## src/rtl/data_cache_pkg.sv

```systemverilog
// Shared definitions for the L1 data cache: FSM states, address field positions
// and the block word-merge helper.
package data_cache_pkg;

    typedef enum logic [1:0] {
        IDLE  = 2'd0,
        FILL  = 2'd1,
        WRITE = 2'd2
    } state_t;

    localparam int BLOCK_WORDS = 2;
    localparam int WORD_BIT    = 2;
    localparam int INDEX_LSB   = 3;
    localparam int BLOCK_BITS  = 32 * BLOCK_WORDS;

    // Replace one 32-bit word of a block; word 0 lives in the low half.
    function automatic logic [BLOCK_BITS-1:0] merge_word(
        input logic [BLOCK_BITS-1:0] blk,
        input logic                  sel,
        input logic [31:0]           word
    );
        logic [BLOCK_BITS-1:0] res;
        res = blk;
        if (sel) begin
            res[63:32] = word;
        end else begin
            res[31:0] = word;
        end
        return res;
    endfunction

endpackage

```

## src/rtl/data_cache_array.sv

```systemverilog
// Valid/tag/data storage for the direct-mapped cache: combinational read,
// one full-line write port, valid bits cleared asynchronously on reset.
module data_cache_array
    import data_cache_pkg::*;
#(
    parameter int NUM_SETS   = 8,
    parameter int INDEX_BITS = 3,
    parameter int TAG_BITS   = 26
) (
    input  logic                  clk,
    input  logic                  rst,
    input  logic [INDEX_BITS-1:0] rd_index,
    output logic                  rd_valid,
    output logic [TAG_BITS-1:0]   rd_tag,
    output logic [BLOCK_BITS-1:0] rd_data,
    input  logic                  wr_en,
    input  logic [INDEX_BITS-1:0] wr_index,
    input  logic [TAG_BITS-1:0]   wr_tag,
    input  logic [BLOCK_BITS-1:0] wr_data
);

    logic [NUM_SETS-1:0]   valid;
    logic [TAG_BITS-1:0]   tags  [NUM_SETS];
    logic [BLOCK_BITS-1:0] lines [NUM_SETS];

    always_ff @(posedge clk or posedge rst) begin
        if (rst) begin
            valid <= '0;
        end else if (wr_en) begin
            valid[wr_index] <= 1'b1;
        end
    end

    // Tag and data need no reset: they are meaningless while valid is clear.
    always_ff @(posedge clk) begin
        if (wr_en) begin
            tags[wr_index]  <= wr_tag;
            lines[wr_index] <= wr_data;
        end
    end

    assign rd_valid = valid[rd_index];
    assign rd_tag   = tags[rd_index];
    assign rd_data  = lines[rd_index];

endmodule

```

## src/rtl/data_cache.sv

```systemverilog
// Direct-mapped, write-through, write-allocate L1 data cache with a 2-word block
// fill handshake (ReadMiss/ReadReady) and write-through handshake (MemWriteThrough/WriteReady).
module data_cache
    import data_cache_pkg::*;
#(
    parameter int NUM_SETS   = 8,
    parameter int INDEX_BITS = 3
) (
    input  logic                  Clk,
    input  logic                  Rst,
    input  logic [31:0]           Address,
    input  logic                  MemRead,
    input  logic                  MemWrite,
    input  logic [31:0]           Write_data,
    output logic [31:0]           Read_data,
    output logic                  Stall,
    output logic [31:0]           Mem_Address,
    output logic [BLOCK_BITS-1:0] Mem_Write_data,
    input  logic [BLOCK_BITS-1:0] Mem_Read_data,
    output logic                  ReadMiss,
    input  logic                  ReadReady,
    output logic                  MemWriteThrough,
    input  logic                  WriteReady
);

    localparam int TAG_LSB  = INDEX_LSB + INDEX_BITS;
    localparam int TAG_BITS = 32 - TAG_LSB;

    state_t state, state_next;

    logic [31:2]           req_addr;
    logic [31:0]           req_wdata;
    logic                  req_write;

    logic [INDEX_BITS-1:0] live_index, req_index;
    logic [TAG_BITS-1:0]   live_tag, req_tag;

    logic                  line_valid;
    logic [TAG_BITS-1:0]   line_tag;
    logic [BLOCK_BITS-1:0] line_data;
    logic                  hit;

    logic                  wr_en;
    logic [INDEX_BITS-1:0] wr_index;
    logic [TAG_BITS-1:0]   wr_tag;
    logic [BLOCK_BITS-1:0] wr_data;

    logic [BLOCK_BITS-1:0] hit_merged, fill_merged;
    logic                  read_miss_next, write_through_next;
    logic [BLOCK_BITS-1:0] mem_wdata_next;

    logic                  unused_bits;

    assign live_index = Address[TAG_LSB-1:INDEX_LSB];
    assign live_tag   = Address[31:TAG_LSB];
    assign req_index  = req_addr[TAG_LSB-1:INDEX_LSB];
    assign req_tag    = req_addr[31:TAG_LSB];
    assign unused_bits = ^Address[1:0];

    data_cache_array #(
        .NUM_SETS   (NUM_SETS),
        .INDEX_BITS (INDEX_BITS),
        .TAG_BITS   (TAG_BITS)
    ) u_array (
        .clk      (Clk),
        .rst      (Rst),
        .rd_index (live_index),
        .rd_valid (line_valid),
        .rd_tag   (line_tag),
        .rd_data  (line_data),
        .wr_en    (wr_en),
        .wr_index (wr_index),
        .wr_tag   (wr_tag),
        .wr_data  (wr_data)
    );

    assign hit       = line_valid && (line_tag == live_tag);
    assign Read_data = !hit ? 32'h0 :
                       (Address[WORD_BIT] ? line_data[63:32] : line_data[31:0]);

    assign hit_merged  = merge_word(line_data, Address[WORD_BIT], Write_data);
    assign fill_merged = merge_word(Mem_Read_data, req_addr[WORD_BIT], req_wdata);

    // While a transaction is outstanding the memory sees the request latched at IDLE exit.
    assign Mem_Address = (state == IDLE) ? {Address[31:INDEX_LSB], 3'b000}
                                         : {req_addr[31:INDEX_LSB], 3'b000};

    always_ff @(posedge Clk) begin
        if (state == IDLE) begin
            req_addr  <= Address[31:2];
            req_wdata <= Write_data;
        end
    end

    always_ff @(posedge Clk or posedge Rst) begin
        if (Rst) begin
            state           <= IDLE;
            req_write       <= 1'b0;
            ReadMiss        <= 1'b0;
            MemWriteThrough <= 1'b0;
            Mem_Write_data  <= '0;
        end else begin
            state           <= state_next;
            ReadMiss        <= read_miss_next;
            MemWriteThrough <= write_through_next;
            Mem_Write_data  <= mem_wdata_next;
            if (state == IDLE) begin
                req_write <= MemWrite;
            end
        end
    end

    always_comb begin
        state_next         = state;
        Stall              = 1'b0;
        wr_en              = 1'b0;
        wr_index           = req_index;
        wr_tag             = req_tag;
        wr_data            = Mem_Read_data;
        read_miss_next     = ReadMiss;
        write_through_next = MemWriteThrough;
        mem_wdata_next     = Mem_Write_data;

        case (state)
            IDLE: begin
                if (MemWrite) begin
                    Stall = 1'b1;
                    if (hit) begin
                        wr_en              = 1'b1;
                        wr_index           = live_index;
                        wr_tag             = live_tag;
                        wr_data            = hit_merged;
                        mem_wdata_next     = hit_merged;
                        write_through_next = 1'b1;
                        state_next         = WRITE;
                    end else begin
                        read_miss_next = 1'b1;
                        state_next     = FILL;
                    end
                end else if (MemRead && !hit) begin
                    Stall          = 1'b1;
                    read_miss_next = 1'b1;
                    state_next     = FILL;
                end
            end

            FILL: begin
                Stall = 1'b1;
                if (ReadReady) begin
                    wr_en          = 1'b1;
                    read_miss_next = 1'b0;
                    if (req_write) begin
                        wr_data            = fill_merged;
                        mem_wdata_next     = fill_merged;
                        write_through_next = 1'b1;
                        state_next         = WRITE;
                    end else begin
                        state_next = IDLE;
                    end
                end
            end

            WRITE: begin
                // Release the pipeline on the completing edge itself.
                Stall = ~WriteReady;
                if (WriteReady) begin
                    write_through_next = 1'b0;
                    state_next         = IDLE;
                end
            end

            default: begin
                state_next = IDLE;
            end
        endcase
    end

endmodule

```

## config.mk

```make
export PLATFORM = asap7
export DESIGN_NAME = data_cache
export DESIGN_NICKNAME = d
export VERILOG_FILES = /design/src/rtl/data_cache_pkg.sv /design/src/rtl/data_cache_array.sv /design/src/rtl/data_cache.sv
export SDC_FILE = /design/constraint.sdc
export NUM_CORES = 1
export LEC_CHECK = 0
export BUFFER_PORTS_ARGS = -buffer_cell BUFx2_ASAP7_75t_R
export CAP_MARGIN = 0
export CORE_MARGIN = 2
export CORE_UTILIZATION = 45
export CORNER = WC
export DETAILED_ROUTE_END_ITERATION = 7
export PLACE_DENSITY_LB_ADDON = 0.12
export SYNTH_ARGS = -nofsm -noshare
export SYNTH_HDL_FRONTEND = slang
export SYNTH_SLANG_ARGS = --single-unit
export TNS_END_PERCENT = 100
```

## constraint.sdc

```tcl
# times in ps, capacitances in fF
create_clock -name Clk -period 800 [get_ports Clk]
set_input_delay 0 -clock Clk [delete_from_list [all_inputs] [get_ports Clk]]
set_output_delay 0 -clock Clk [all_outputs]
set_load 1 [all_outputs]
```

Word-level counts from Yosys, hierarchy flattened --
Memory sizes are Yosys's and may differ from the RTL's. Index checks and enable logic that the tools add are counted.
Cells by class: magnitude comparators 3, eq/ne operators 10, mux-type cells 54, bitwise logic cells 2, reductions and logical operators 11
Operator list (number):
- $mux 64 | 8
- $pmux 64 s2 | 2
- $mux 32 | 7
- $mux 26 | 3
- $eq 26x26->1 | 1
- $mux 1 | 18
- $mux 2 | 6
- $ne 2x2->1 const B | 5
- $mux 3 | 3
- $lt 3x4->1 const B | 2
- $or 8x8->8 | 1
- $pmux 1 s3 | 2
- $pmux 2 s3 | 1
- $reduce_and 6->1 | 1
- $reduce_and 5->1 | 1
- $pmux 1 s2 | 2
- $reduce_and 4->1 | 1
- $bmux 1 s3 | 1
- $demux 1 s3 | 1
- $ge 3x1->1 const B | 1
- $logic_and 1x1->1 | 3
- $ne 3x2->1 const B | 1
- $ne 3x3->1 const B | 1
- $reduce_and 3->1 | 1
- other kinds (7) | 7
Word-level totals: register bits 139, memory bits (writable) 720, output and inout port bits 131, word-level logic and storage cells 90, memories kept 2
Memories:
- u_array.lines | depth 8, width 64, read ports 1, clocked after Yosys merged registers in 0, wr ports 1, line data_cache_array.sv:24 | logic [BLOCK_BITS-1:0] lines [NUM_SETS];
- u_array.tags | depth 8, width 26, read ports 1, clocked after Yosys merged registers in 0, wr ports 1, line data_cache_array.sv:23 | logic [TAG_BITS-1:0] tags [NUM_SETS];

Depth between registers and ports, before layout --
Gate-level depths: netlist of the first run.
word-level depth 11, gate-level depth with buffers 18, depth with buffers taken out 10

By module --
From an unflattened synthesis of the first run, not the netlist that was laid out.
Second synthesis, totals: cell total of the unflattened synthesis 4981, area, all modules 614.051 sq um
By module, submodules not included:
- data_cache_array | instances 1, cells each 3666, area each 464.519 sq um, sequential area each 212.985 sq um
- data_cache | instances 1, cells each 1315, area each 149.532 sq um, sequential area each 44.236 sq um

Worst setup path before layout of the first run --
No wires, ideal clock.
path type register to register, start point mem u_array.tags[5][15], end point mem u_array.lines[3][11] in the netlist's numbering, setup time 30.0 ps, arrival 695.2 ps, required time 770.0 ps, slack 74.8 ps, cell stages (with the launch flop) 15, path through DFFHQNx1 -> NAND2x1 -> OA211x2 -> OR3x1 -> AO33x2 -> AO21x1 -> OR5x1 -> OR4x1 -> BUFx3 -> OA21x2 -> BUFx6f -> BUFx3 -> BUFx2 -> OA21x2 -> AOI21x1
Between the ends: longest elaborated chain between the ends 8, elaborated cells between the ends (all ways) 14
Ends and longest elaborated chain:
- start: declaration | line data_cache_array.sv:23
- $mem_v2 8x26 (*)
- $eq 26x26->1 (*) | line data_cache.sv:77 | assign hit = line_valid && (line_tag == live_tag);
- $logic_and 1x1->1 (*) | line data_cache.sv:77
- $mux 1 | line data_cache.sv:128 | if (hit) begin
- $mux 1 | line data_cache.sv:126 | if (MemWrite) begin
- $pmux 1 s2 | line data_cache.sv:124 | case (state)
- $mux 1 | line data_cache_array.sv:36 | if (wr_en) begin
- $mux 1 (implied by the code) | line data_cache_array.sv:38 | lines[wr_index] <= wr_data;
- end: declaration | line data_cache_array.sv:24
Every way passes the cells marked *; elsewhere a longest branch is shown, timed or not.

Worst setup path after layout of the first run --
start point mem u_array.tags[2][4], end point mem u_array.lines[4][19] in the netlist's numbering
The elaborated chain is that of the path after synthesis.

==> out/results.ini, run 1 <==
[status]
status=finished with violations
violations=negative setup slack

[worst_setup_path]
cpLargestDelayFamily=simple AND/OR/NAND/NOR gates
critical_path_class=reg2reg
end_kind=flop
worstSetupStartpointType=flop
slowest_stage=DFFHQNx1
worstPathRequired_ps=931
max_stage_delay_ps=81
reg2reg_slack_ps=-5
crit_buf_inv=5
crit_top_cell=BUFx2
arrival_ps=936
crit_chain=AND2x2 -> AO211x2 -> OA211x2 -> OR3x1 -> AOI211x1 -> BUFx2 -> BUFx2 -> AND3x1 -> AND5x2 -> OA21x2 -> NOR2x1 -> BUFx6f -> BUFx5 -> AOI21x1 -> BUFx2
cp_max_fo=10

[synth]
synthesis.area_um2=688
synthFlopType=DFFHQNx1
yosysWarningCount=1
synthCells=5347
ys_seq_area_share_pct=37.4
synth_seq_cells=859
synthArstFlopShare_pct=8.96
syn_avg_cell_area_um2=0.129
ys_types=44

[die]
rows=144
dieArea_mm2=0.00186
coreArea_mm2=0.00152
initial_core_util_pct=45.3
ios=265
die_w_um=43.1
die_y_um=43.1

[placed_design]
pre_cts_ws_ps=14.1
place_congestion=0.606
dp_hpwl_mm=15.3
io_buffers=259

[layout]
seqCellArea_um2=257
diodes=0
mostFrequentLayoutCells=871 x BUFx2, 804 x OA21x2, 781 x DFFHQNx1, 775 x AOI21x1, 430 x NAND2x1
fin_util_pct=51.5
multiInputGateArea_um2=367
fin_nets=6242
mostFrequentLayoutCell=BUFx2
layout-drive-gt1-share_pct=43.8
fillCellCount=8040
area_delta_synth_final_pct=13.6

[global_route]
grt_max_degree=85
grt_overflow=0
track_usage_pct=14.0
grt_first_pass_wirelength_mm=31.8
grt_pass1_vias=48547

[sta]
fmax_ghz=1.24
slew_violations=0
tightest_slew_ps=281
finalSetupViolCount=1
hold_viol=0
fin_skew_ps=23.4
relSlewSlack_pct=12.3
timing.final.crit_share_pct=101
setup_slack_ps=-5.40
fin_setup_tns_ps=-5.40
rsz0062_at_grt=true
min_period_ps=805

[clock_network]
cts_root_buf=BUFx8
path_clk_slew_ps=23
cts_buffer_depth=3
numClockSinks=859
cts_tree=built
insertion_delay_ps=163
htree_levels=2
cts_buffers=52

[routing]
detail-route-antenna-nets=0
vias=56735
first_pass_iters=4
remaining_drc_errors=0
viasPerCell=8.72
drt-total-wl_mm=22.6
wl_per_cell_um=3.47
drt-initial-drc-count=1147

[hold_path]
hold_path_class=in2reg

[pwr]
max-vdd-ir-drop_v=0.00262
power.leakage_uw=8.98
p_per_area_mw_per_mm2=7650

[run]
maxCapViolations=0

-- per-layer routing --
metal / routed length [µm] / global-route usage [%] / part of all wire, %
M7: 0 / 0 / 0
M6: 5 / 0 / 0.022
M5: 678 / 2.58 / 3.0
M4: 2300 / 2.70 / 10
M3: 11700 / 30.8 / 52
M2: 7910 / 31.4 / 35
-- tightest hold or removal path, delay by kind of cell --
kind	cells	cell delay (ps)
compound gates	2	56
buf+inv	4	127
-- kinds of logic (layout without fill, tap and decap cells) --
group / count (synthesis) / in the layout / share of synthesized area, %
buffers and inverters: 968 / 1688 / 9.36
other: 2 / 80 / 0.0127
DFF: 859 / 859 / 37.4
AOI/OAI and AO/OA: 2443 / 2444 / 39.1
and+or+nand+nor: 1069 / 1069 / 14.0
xor gates and xnor gates: 6 / 6 / 0.140
-- worst paths after layout --
check,from,endpoint,depth (start not counted)
worst min-delay path,Mem_Read_data[37],u_array.lines[0][37],6
max in group asynchronous,Rst,u_array.valid[0],8
min in group asynchronous,Rst,Mem_Write_data[28],8
worst max-delay path,u_array.tags[2][4],u_array.lines[4][19],15
worst min register to register,u_array.valid[3],u_array.valid[3],1
worst max register to register,u_array.tags[2][4],u_array.lines[4][19],15
-- cells in the mapped netlist (12+ instances only) --
master / instances / area (µm²)
AND2x2: 91 / 7.96
AND3x1: 165 / 14.4
AND5x1: 37 / 4.32
AO21x1: 307 / 26.9
AO32x1: 12 / 1.40
AO33x2: 26 / 3.79
AOI211x1: 40 / 7.00
AOI21x1: 775 / 90.4
BUFx12f: 24 / 6.30
BUFx2: 425 / 31.0
BUFx3: 74 / 6.47
DFFASRHQNx1: 77 / 29.2
DFFHQNx1: 782 / 228
INVx1: 431 / 18.9
NAND2x1: 430 / 37.6
NOR2x1: 72 / 6.30
NOR3x1: 14 / 2.25
OA211x2: 420 / 49.0
OA21x2: 803 / 82.0
OAI21x1: 31 / 3.62
OR2x2: 61 / 5.34
OR3x1: 165 / 14.4
-- flip-flops by register name (all words and copies together) (netlist names) --
signal,cells
state,2
u_array.valid,8
req_addr,30
u_array.lines,512
u_array.tags,208
MemWriteThrough,1
req_write,1
req_wdata,32
ReadMiss,1
Mem_Write_data,64
-- cell type report --
class                      instances  share of cell area (%)
multi-input combinational       3519                    46.9
clock inverter                    11                   0.207
clock buffer                      81                    2.63
inverter                         434                    2.46
timing repair buffer            1162                    13.0
sequential                       859                    32.9
tap                              361                    1.35
tie                               80                   0.448
-- stage by stage --
stage / hold WS, ps / total power (µW) / area [µm²] / cells
2_1_floorplan: 12.7 / 4460 / 691 / 5425
3_3_place_gp: 43.0 / 5030 / 718 / 5877
3_5_place_dp: 43.5 / 5040 / 718 / 5877
4_1_cts: 0.0211 / 5950 / 779 / 6498
5_1_grt: 2.43 / 6150 / 781 / 6507
6_report: 8.79 / 5980 / 781 / 6507
-- power by group --
group | internal (µW) | switching, µW
Clock | 430 | 376
Combinational | 1450 | 1530
Sequential | 1900 | 285
Total | 3780 | 2190
-- what timing repair did --
item	CTS	global route
gates cloned	3	1
setup buffers	5	9
hold endpoints to repair	924	38
setup endpoints to repair	31	180
hold buffers	521	6
pin swaps	3	12
(Power assumes the default switching activity.)
==> run 2: changes to the inputs <==
--- a/config.mk
+++ b/config.mk
@@ -12,6 +12,7 @@
 export CORNER = WC
 export DETAILED_ROUTE_END_ITERATION = 7
 export PLACE_DENSITY_LB_ADDON = 0.12
+export REMOVE_ABC_BUFFERS = 1
 export SYNTH_ARGS = -nofsm -noshare
 export SYNTH_HDL_FRONTEND = slang
 export SYNTH_SLANG_ARGS = --single-unit
==> out/results.ini, run 2 (same netlist as run 1, synthesis figures left out) <==
[global_route]
grt_max_degree=85
grt_first_pass_wirelength_mm=29.5
grt_overflow=0
track_usage_pct=12.7
grt_pass1_vias=48553

[layout]
top_regs=u_array.lines: 512 flops, u_array.tags: 208 flops, Mem_Write_data: 64 flops
largest_register=u_array.lines
layout-drive-gt1-share_pct=44.8
largest_reg_flops=512
mostFrequentLayoutCells=951 x BUFx2, 803 x OA21x2, 781 x DFFHQNx1, 775 x AOI21x1, 430 x NAND2x1
area_delta_synth_final_pct=15.4
mostFrequentLayoutCell=BUFx2
fillCellCount=7929
final_area_um2=794
fin_nets=6351
diodes=0

[die]
initial_core_util_pct=45.3
dieArea_mm2=0.00186
coreArea_mm2=0.00152
rows=144
die_w_um=43.1
ios=265
die_y_um=43.1

[worst_setup_path]
arrival_ps=929
reg2reg_depth=15
r2r-end=u_array.lines[2][54]
worstSetupEndpoint=u_array.lines[2][54]
reg2reg_slack_ps=8
critical_path_class=reg2reg
worstSetupStartpointType=flop
r2r-start=u_array.tags[1][20]
end_kind=flop
worstPathRequired_ps=937
startpoint=u_array.tags[1][20]
cp_max_fo=16

[routing]
drt-initial-drc-count=1051
remaining_drc_errors=0
vias=55893
drt-total-wl_mm=20.4
detail-route-antenna-nets=0
first_pass_iters=4
m3_length_mm=10.1
wl_m4_mm=2.13
wl_per_cell_um=3.08
wl_m2_mm=7.82
viasPerCell=8.44

[pwr]
p_sw_uw=2160
power.leakage_uw=9.27
max-vdd-ir-drop_v=0.00250
comb_power_share_pct=49.5
power_report.internal_total_uw=3860
p_per_area_mw_per_mm2=7600
power_frac_seq_pct=36.2
pwr-share-clk_pct=14.3
switching_share_pct=35.8

[placed_design]
place_congestion=0.577
post_dp_cell_area_um2=726
pre_cts_ws_ps=-1.62
io_buffers=259
dp_hpwl_mm=13.4

[clock_network]
cts_root_buf=BUFx8
numClockSinks=859
cts_buffers=53
insertion_delay_ps=159
path_clk_slew_ps=25
cts_buffer_depth=3
htree_levels=2
cts_tree=built

[status]
status=completed

[sta]
slew_violations=0
setup_slack_ps=8.08
fin_skew_ps=19.1
fmax_ghz=1.26
rsz0062_at_grt=true
finalSetupViolCount=0
tightest_slew_ps=307
min_period_ps=792
relSlewSlack_pct=4.00
whs_ps=13.4
hold_viol=0
timing.final.crit_share_pct=99.0

[hold_path]
hold_path_class=in2reg
hp-start=Mem_Read_data[60]

[run]
maxCapViolations=0

run 2: cell types whose count changed in the layout (fill, tap and decap cells not counted), sizes merged:
cell and change:
INV +9, OA21 -1, BUF +108
run 2: through the flow:
step	setup TNS, ps	std cells	power (µW)	utilization, %
6_report	0	6623	6030	52.3
3_3_place_gp	-2.24	5950	5010	47.8
5_1_grt	-34.1	6623	6230	52.3
4_1_cts	-1.13	6615	6020	52.2
3_5_place_dp	-6.87	5950	5030	47.8
2_1_floorplan	-1644190	4891	4350	-
run 2: worst min path at each step:
| stage | slack, ps | depth (start not counted) | endpoint |
|---|---|---|---|
| detailed placement | 44 | 2 | req_wdata[19] |
| finish | 13 | 7 | u_array.lines[4][60] |
| global route | 3 | 7 | u_array.lines[5][23] |
| floorplan | 13 | 1 | req_wdata[0] |
| CTS | 0.2 | 6 | u_array.lines[4][34] |
| global placement | 43 | 2 | req_wdata[3] |
run 2: layout make-up:
type	count	area, µm²	share of cell area [%]
multi-input combinational	3518	367	46.2
sequential	859	257	32.4
timing repair buffer	1271	112	14.1
clock buffer	80	22.4	2.82
inverter	434	19.3	2.43
tap	361	10.5	1.33
tie	80	3.50	0.441
clock inverter	20	2.26	0.285
run 2: critical path, cell delays in order (launching register included):
cell and delay, ps:
DFFHQNx1 84, AND2x2 35, AO211x2 30, OA211x2 48, NOR3x2 29, BUFx3 34
OR5x1 85, OR2x2 43, OR5x1 85, BUFx2 42, BUFx3 50, OA211x2 68
BUFx2 33, AOI21x1 20, BUFx6f 35, AOI21x1 17
run 2: power groups by stage:
stage	Sequential [µW]	Combinational (µW)	Clock [µW]
6_report	2180	2990	861
5_1_grt	2210	3120	896
4_1_cts	2180	2970	866
3_5_place_dp	2220	2810	0
3_3_place_gp	2220	2790	0
2_1_floorplan	2210	2140	0
run 2: per-layer routing:
metal	GRT usage, %	vias to the layer above	share of wire, %
M6	0	0	0.015
M3	26.5	3418	49
M5	1.66	2	2.0
M2	30.4	31812	38
M1	-	20343	-
M4	2.71	318	10
M7	0	-	0
run 2: repair_timing:
action | 4_1_cts | 5_1_grt
gates cloned | 0 | 1
endpoints found under the setup margin | 28 | 240
setup buffers | 2 | 7
hold buffers | 563 | 4
endpoints found under the hold margin | 904 | 32
pin swaps | 2 | 9
==> run 3: changes to the inputs <==
--- a/config.mk
+++ b/config.mk
@@ -8,8 +8,9 @@
 export BUFFER_PORTS_ARGS = -buffer_cell BUFx2_ASAP7_75t_R
 export CAP_MARGIN = 0
 export CORE_MARGIN = 2
-export CORE_UTILIZATION = 45
+export CORE_UTILIZATION = 62
 export CORNER = WC
+export CTS_BUF_LIST = BUFx4_ASAP7_75t_R BUFx8_ASAP7_75t_R BUFx16f_ASAP7_75t_R
 export DETAILED_ROUTE_END_ITERATION = 7
 export PLACE_DENSITY_LB_ADDON = 0.12
 export REMOVE_ABC_BUFFERS = 1
==> out/results.ini, run 3 (same netlist as run 1, synthesis figures left out) <==
[die]
ios=265
rows=122
die_y_um=37.3
dieArea_mm2=0.00139
initial_core_util_pct=62.9
die_w_um=37.3
coreArea_mm2=0.00109

[sta]
timing.final.crit_share_pct=99.6
finalSetupViolCount=0
fin_setup_tns_ps=0
rsz0062_at_grt=false
setup_slack_ps=3.47
fmax_ghz=1.26
fin_skew_ps=18.0
tightest_slew_ps=271
relSlewSlack_pct=15.2
slew_violations=0
min_period_ps=797
hold_viol=0

[routing]
drt-initial-drc-count=1318
wl_per_cell_um=2.97
remaining_drc_errors=0
detail-route-antenna-nets=0
vias=55664
drt-total-wl_mm=19.0
viasPerCell=8.71
first_pass_iters=4

[layout]
mostFrequentLayoutCell=BUFx2
area_delta_synth_final_pct=12.0
fin_nets=6182
diodes=0
largest_register=u_array.lines
top_regs=u_array.lines: 512 flops, u_array.tags: 208 flops, Mem_Write_data: 64 flops
fin_util_pct=70.4
mostFrequentLayoutCells=859 x BUFx2, 803 x OA21x2, 781 x DFFHQNx1, 775 x AOI21x1, 430 x NAND2x1
largest_reg_flops=512
layout-drive-gt1-share_pct=43.1
final_area_um2=770

[status]
status=completed

[worst_setup_path]
critical_path_class=reg2reg
cp_max_fo=23
worstPathRequired_ps=928
end_kind=flop
arrival_ps=925
reg2reg_depth=15
worstSetupStartpointType=flop

[global_route]
track_usage_pct=15.8
grt_pass1_vias=48639
grt_overflow=0
grt_first_pass_wirelength_mm=28.1
grt_max_degree=94

[placed_design]
post_dp_cell_area_um2=711
dp_hpwl_mm=12.3
place_congestion=0.595
io_buffers=259
pre_cts_ws_ps=-5.15

[pwr]
p_per_area_mw_per_mm2=7540
max-vdd-ir-drop_v=0.00332
power.leakage_uw=8.80

[hold_path]
hold_path_class=in2reg
hold_depth=4

[clock_network]
cts_tree=built
numClockSinks=859
insertion_delay_ps=151
cts_buffers=49
path_clk_slew_ps=26
cts_root_buf=BUFx8
cts_buffer_depth=3
htree_levels=2

[run]
maxCapViolations=0

==> run 3: layout make-up <==
cell class	count	area, µm²
Clock inverter	15	1.02
Tie cell	80	3.50
Multi-Input combinational cell	3518	367
Fill cell	5658	323
Inverter	434	19.2
Sequential cell	859	257
Tap cell	306	8.92
Timing Repair Buffer	1106	95.6
Clock buffer	73	18.5
==> run 3: metal layers <==
layer / routed length, µm / vias to the layer above / share of wire [%] / track usage, %
M1: - / 19998 / - / -
M2: 6160 / 30584 / 32 / 36.4
M4: 2800 / 452 / 15 / 3.65
M5: 591 / 4 / 3.1 / 3.24
M3: 9450 / 4626 / 50 / 33.3
M6: 0 / 0 / 0 / 0
M7: 0 / - / 0 / 0
==> run 3: power by group <==
group          total [µW]  internal (µW)  switching [µW]
logic                2890           1410            1470
registers            2190           1900             288
clock network         735            382             353
total                5810           3690            2110
==> run 3: metrics by stage <==
stage | instances | hold WS [ps] | total power (µW)
final | 6391 | 7.21 | 5810
after global routing | 6391 | 0.701 | 5980
after CTS | 6383 | 0.220 | 5770
after detailed placement | 5773 | 43.8 | 4920
after global placement | 5773 | 43.7 | 4890
after floorplan | 4891 | 12.7 | 4350
==> run 3: critical path: stages (launching register included) <==
cell and delay (ps):
DFFHQNx1 85, NAND2x1 21, OA211x2 62, OR3x1 58, AND3x1 39, BUFx2 36
AO21x1 34, OR4x1 63, OR5x1 79, AO21x2 54, BUFx6f 44, AOI21x1 31
BUFx2 35, BUFx6f 23, BUFx2 53, AOI21x1 24
==> run 3: final timing paths <==
path | end | from | slack [ps]
max | u_array.lines[1][46] | u_array.tags[3][5] | 3
min | req_addr[5] | Address[5] | 7
max reg2reg | u_array.lines[1][46] | u_array.tags[3][5] | 3
min reg2reg | u_array.valid[6] | u_array.valid[6] | 85
max in group asynchronous | Mem_Write_data[26] | Rst | 674
min in group asynchronous | u_array.valid[7] | Rst | 25
==> run 3: what timing repair did <==
| action | CTS | global route |
|---|---|---|
| endpoints found under the setup margin | 26 | 137 |
| endpoints found under the hold margin | 885 | 0 |
| pin swaps | 1 | 6 |
| setup buffers | 2 | 8 |
| hold buffers | 520 | 0 |
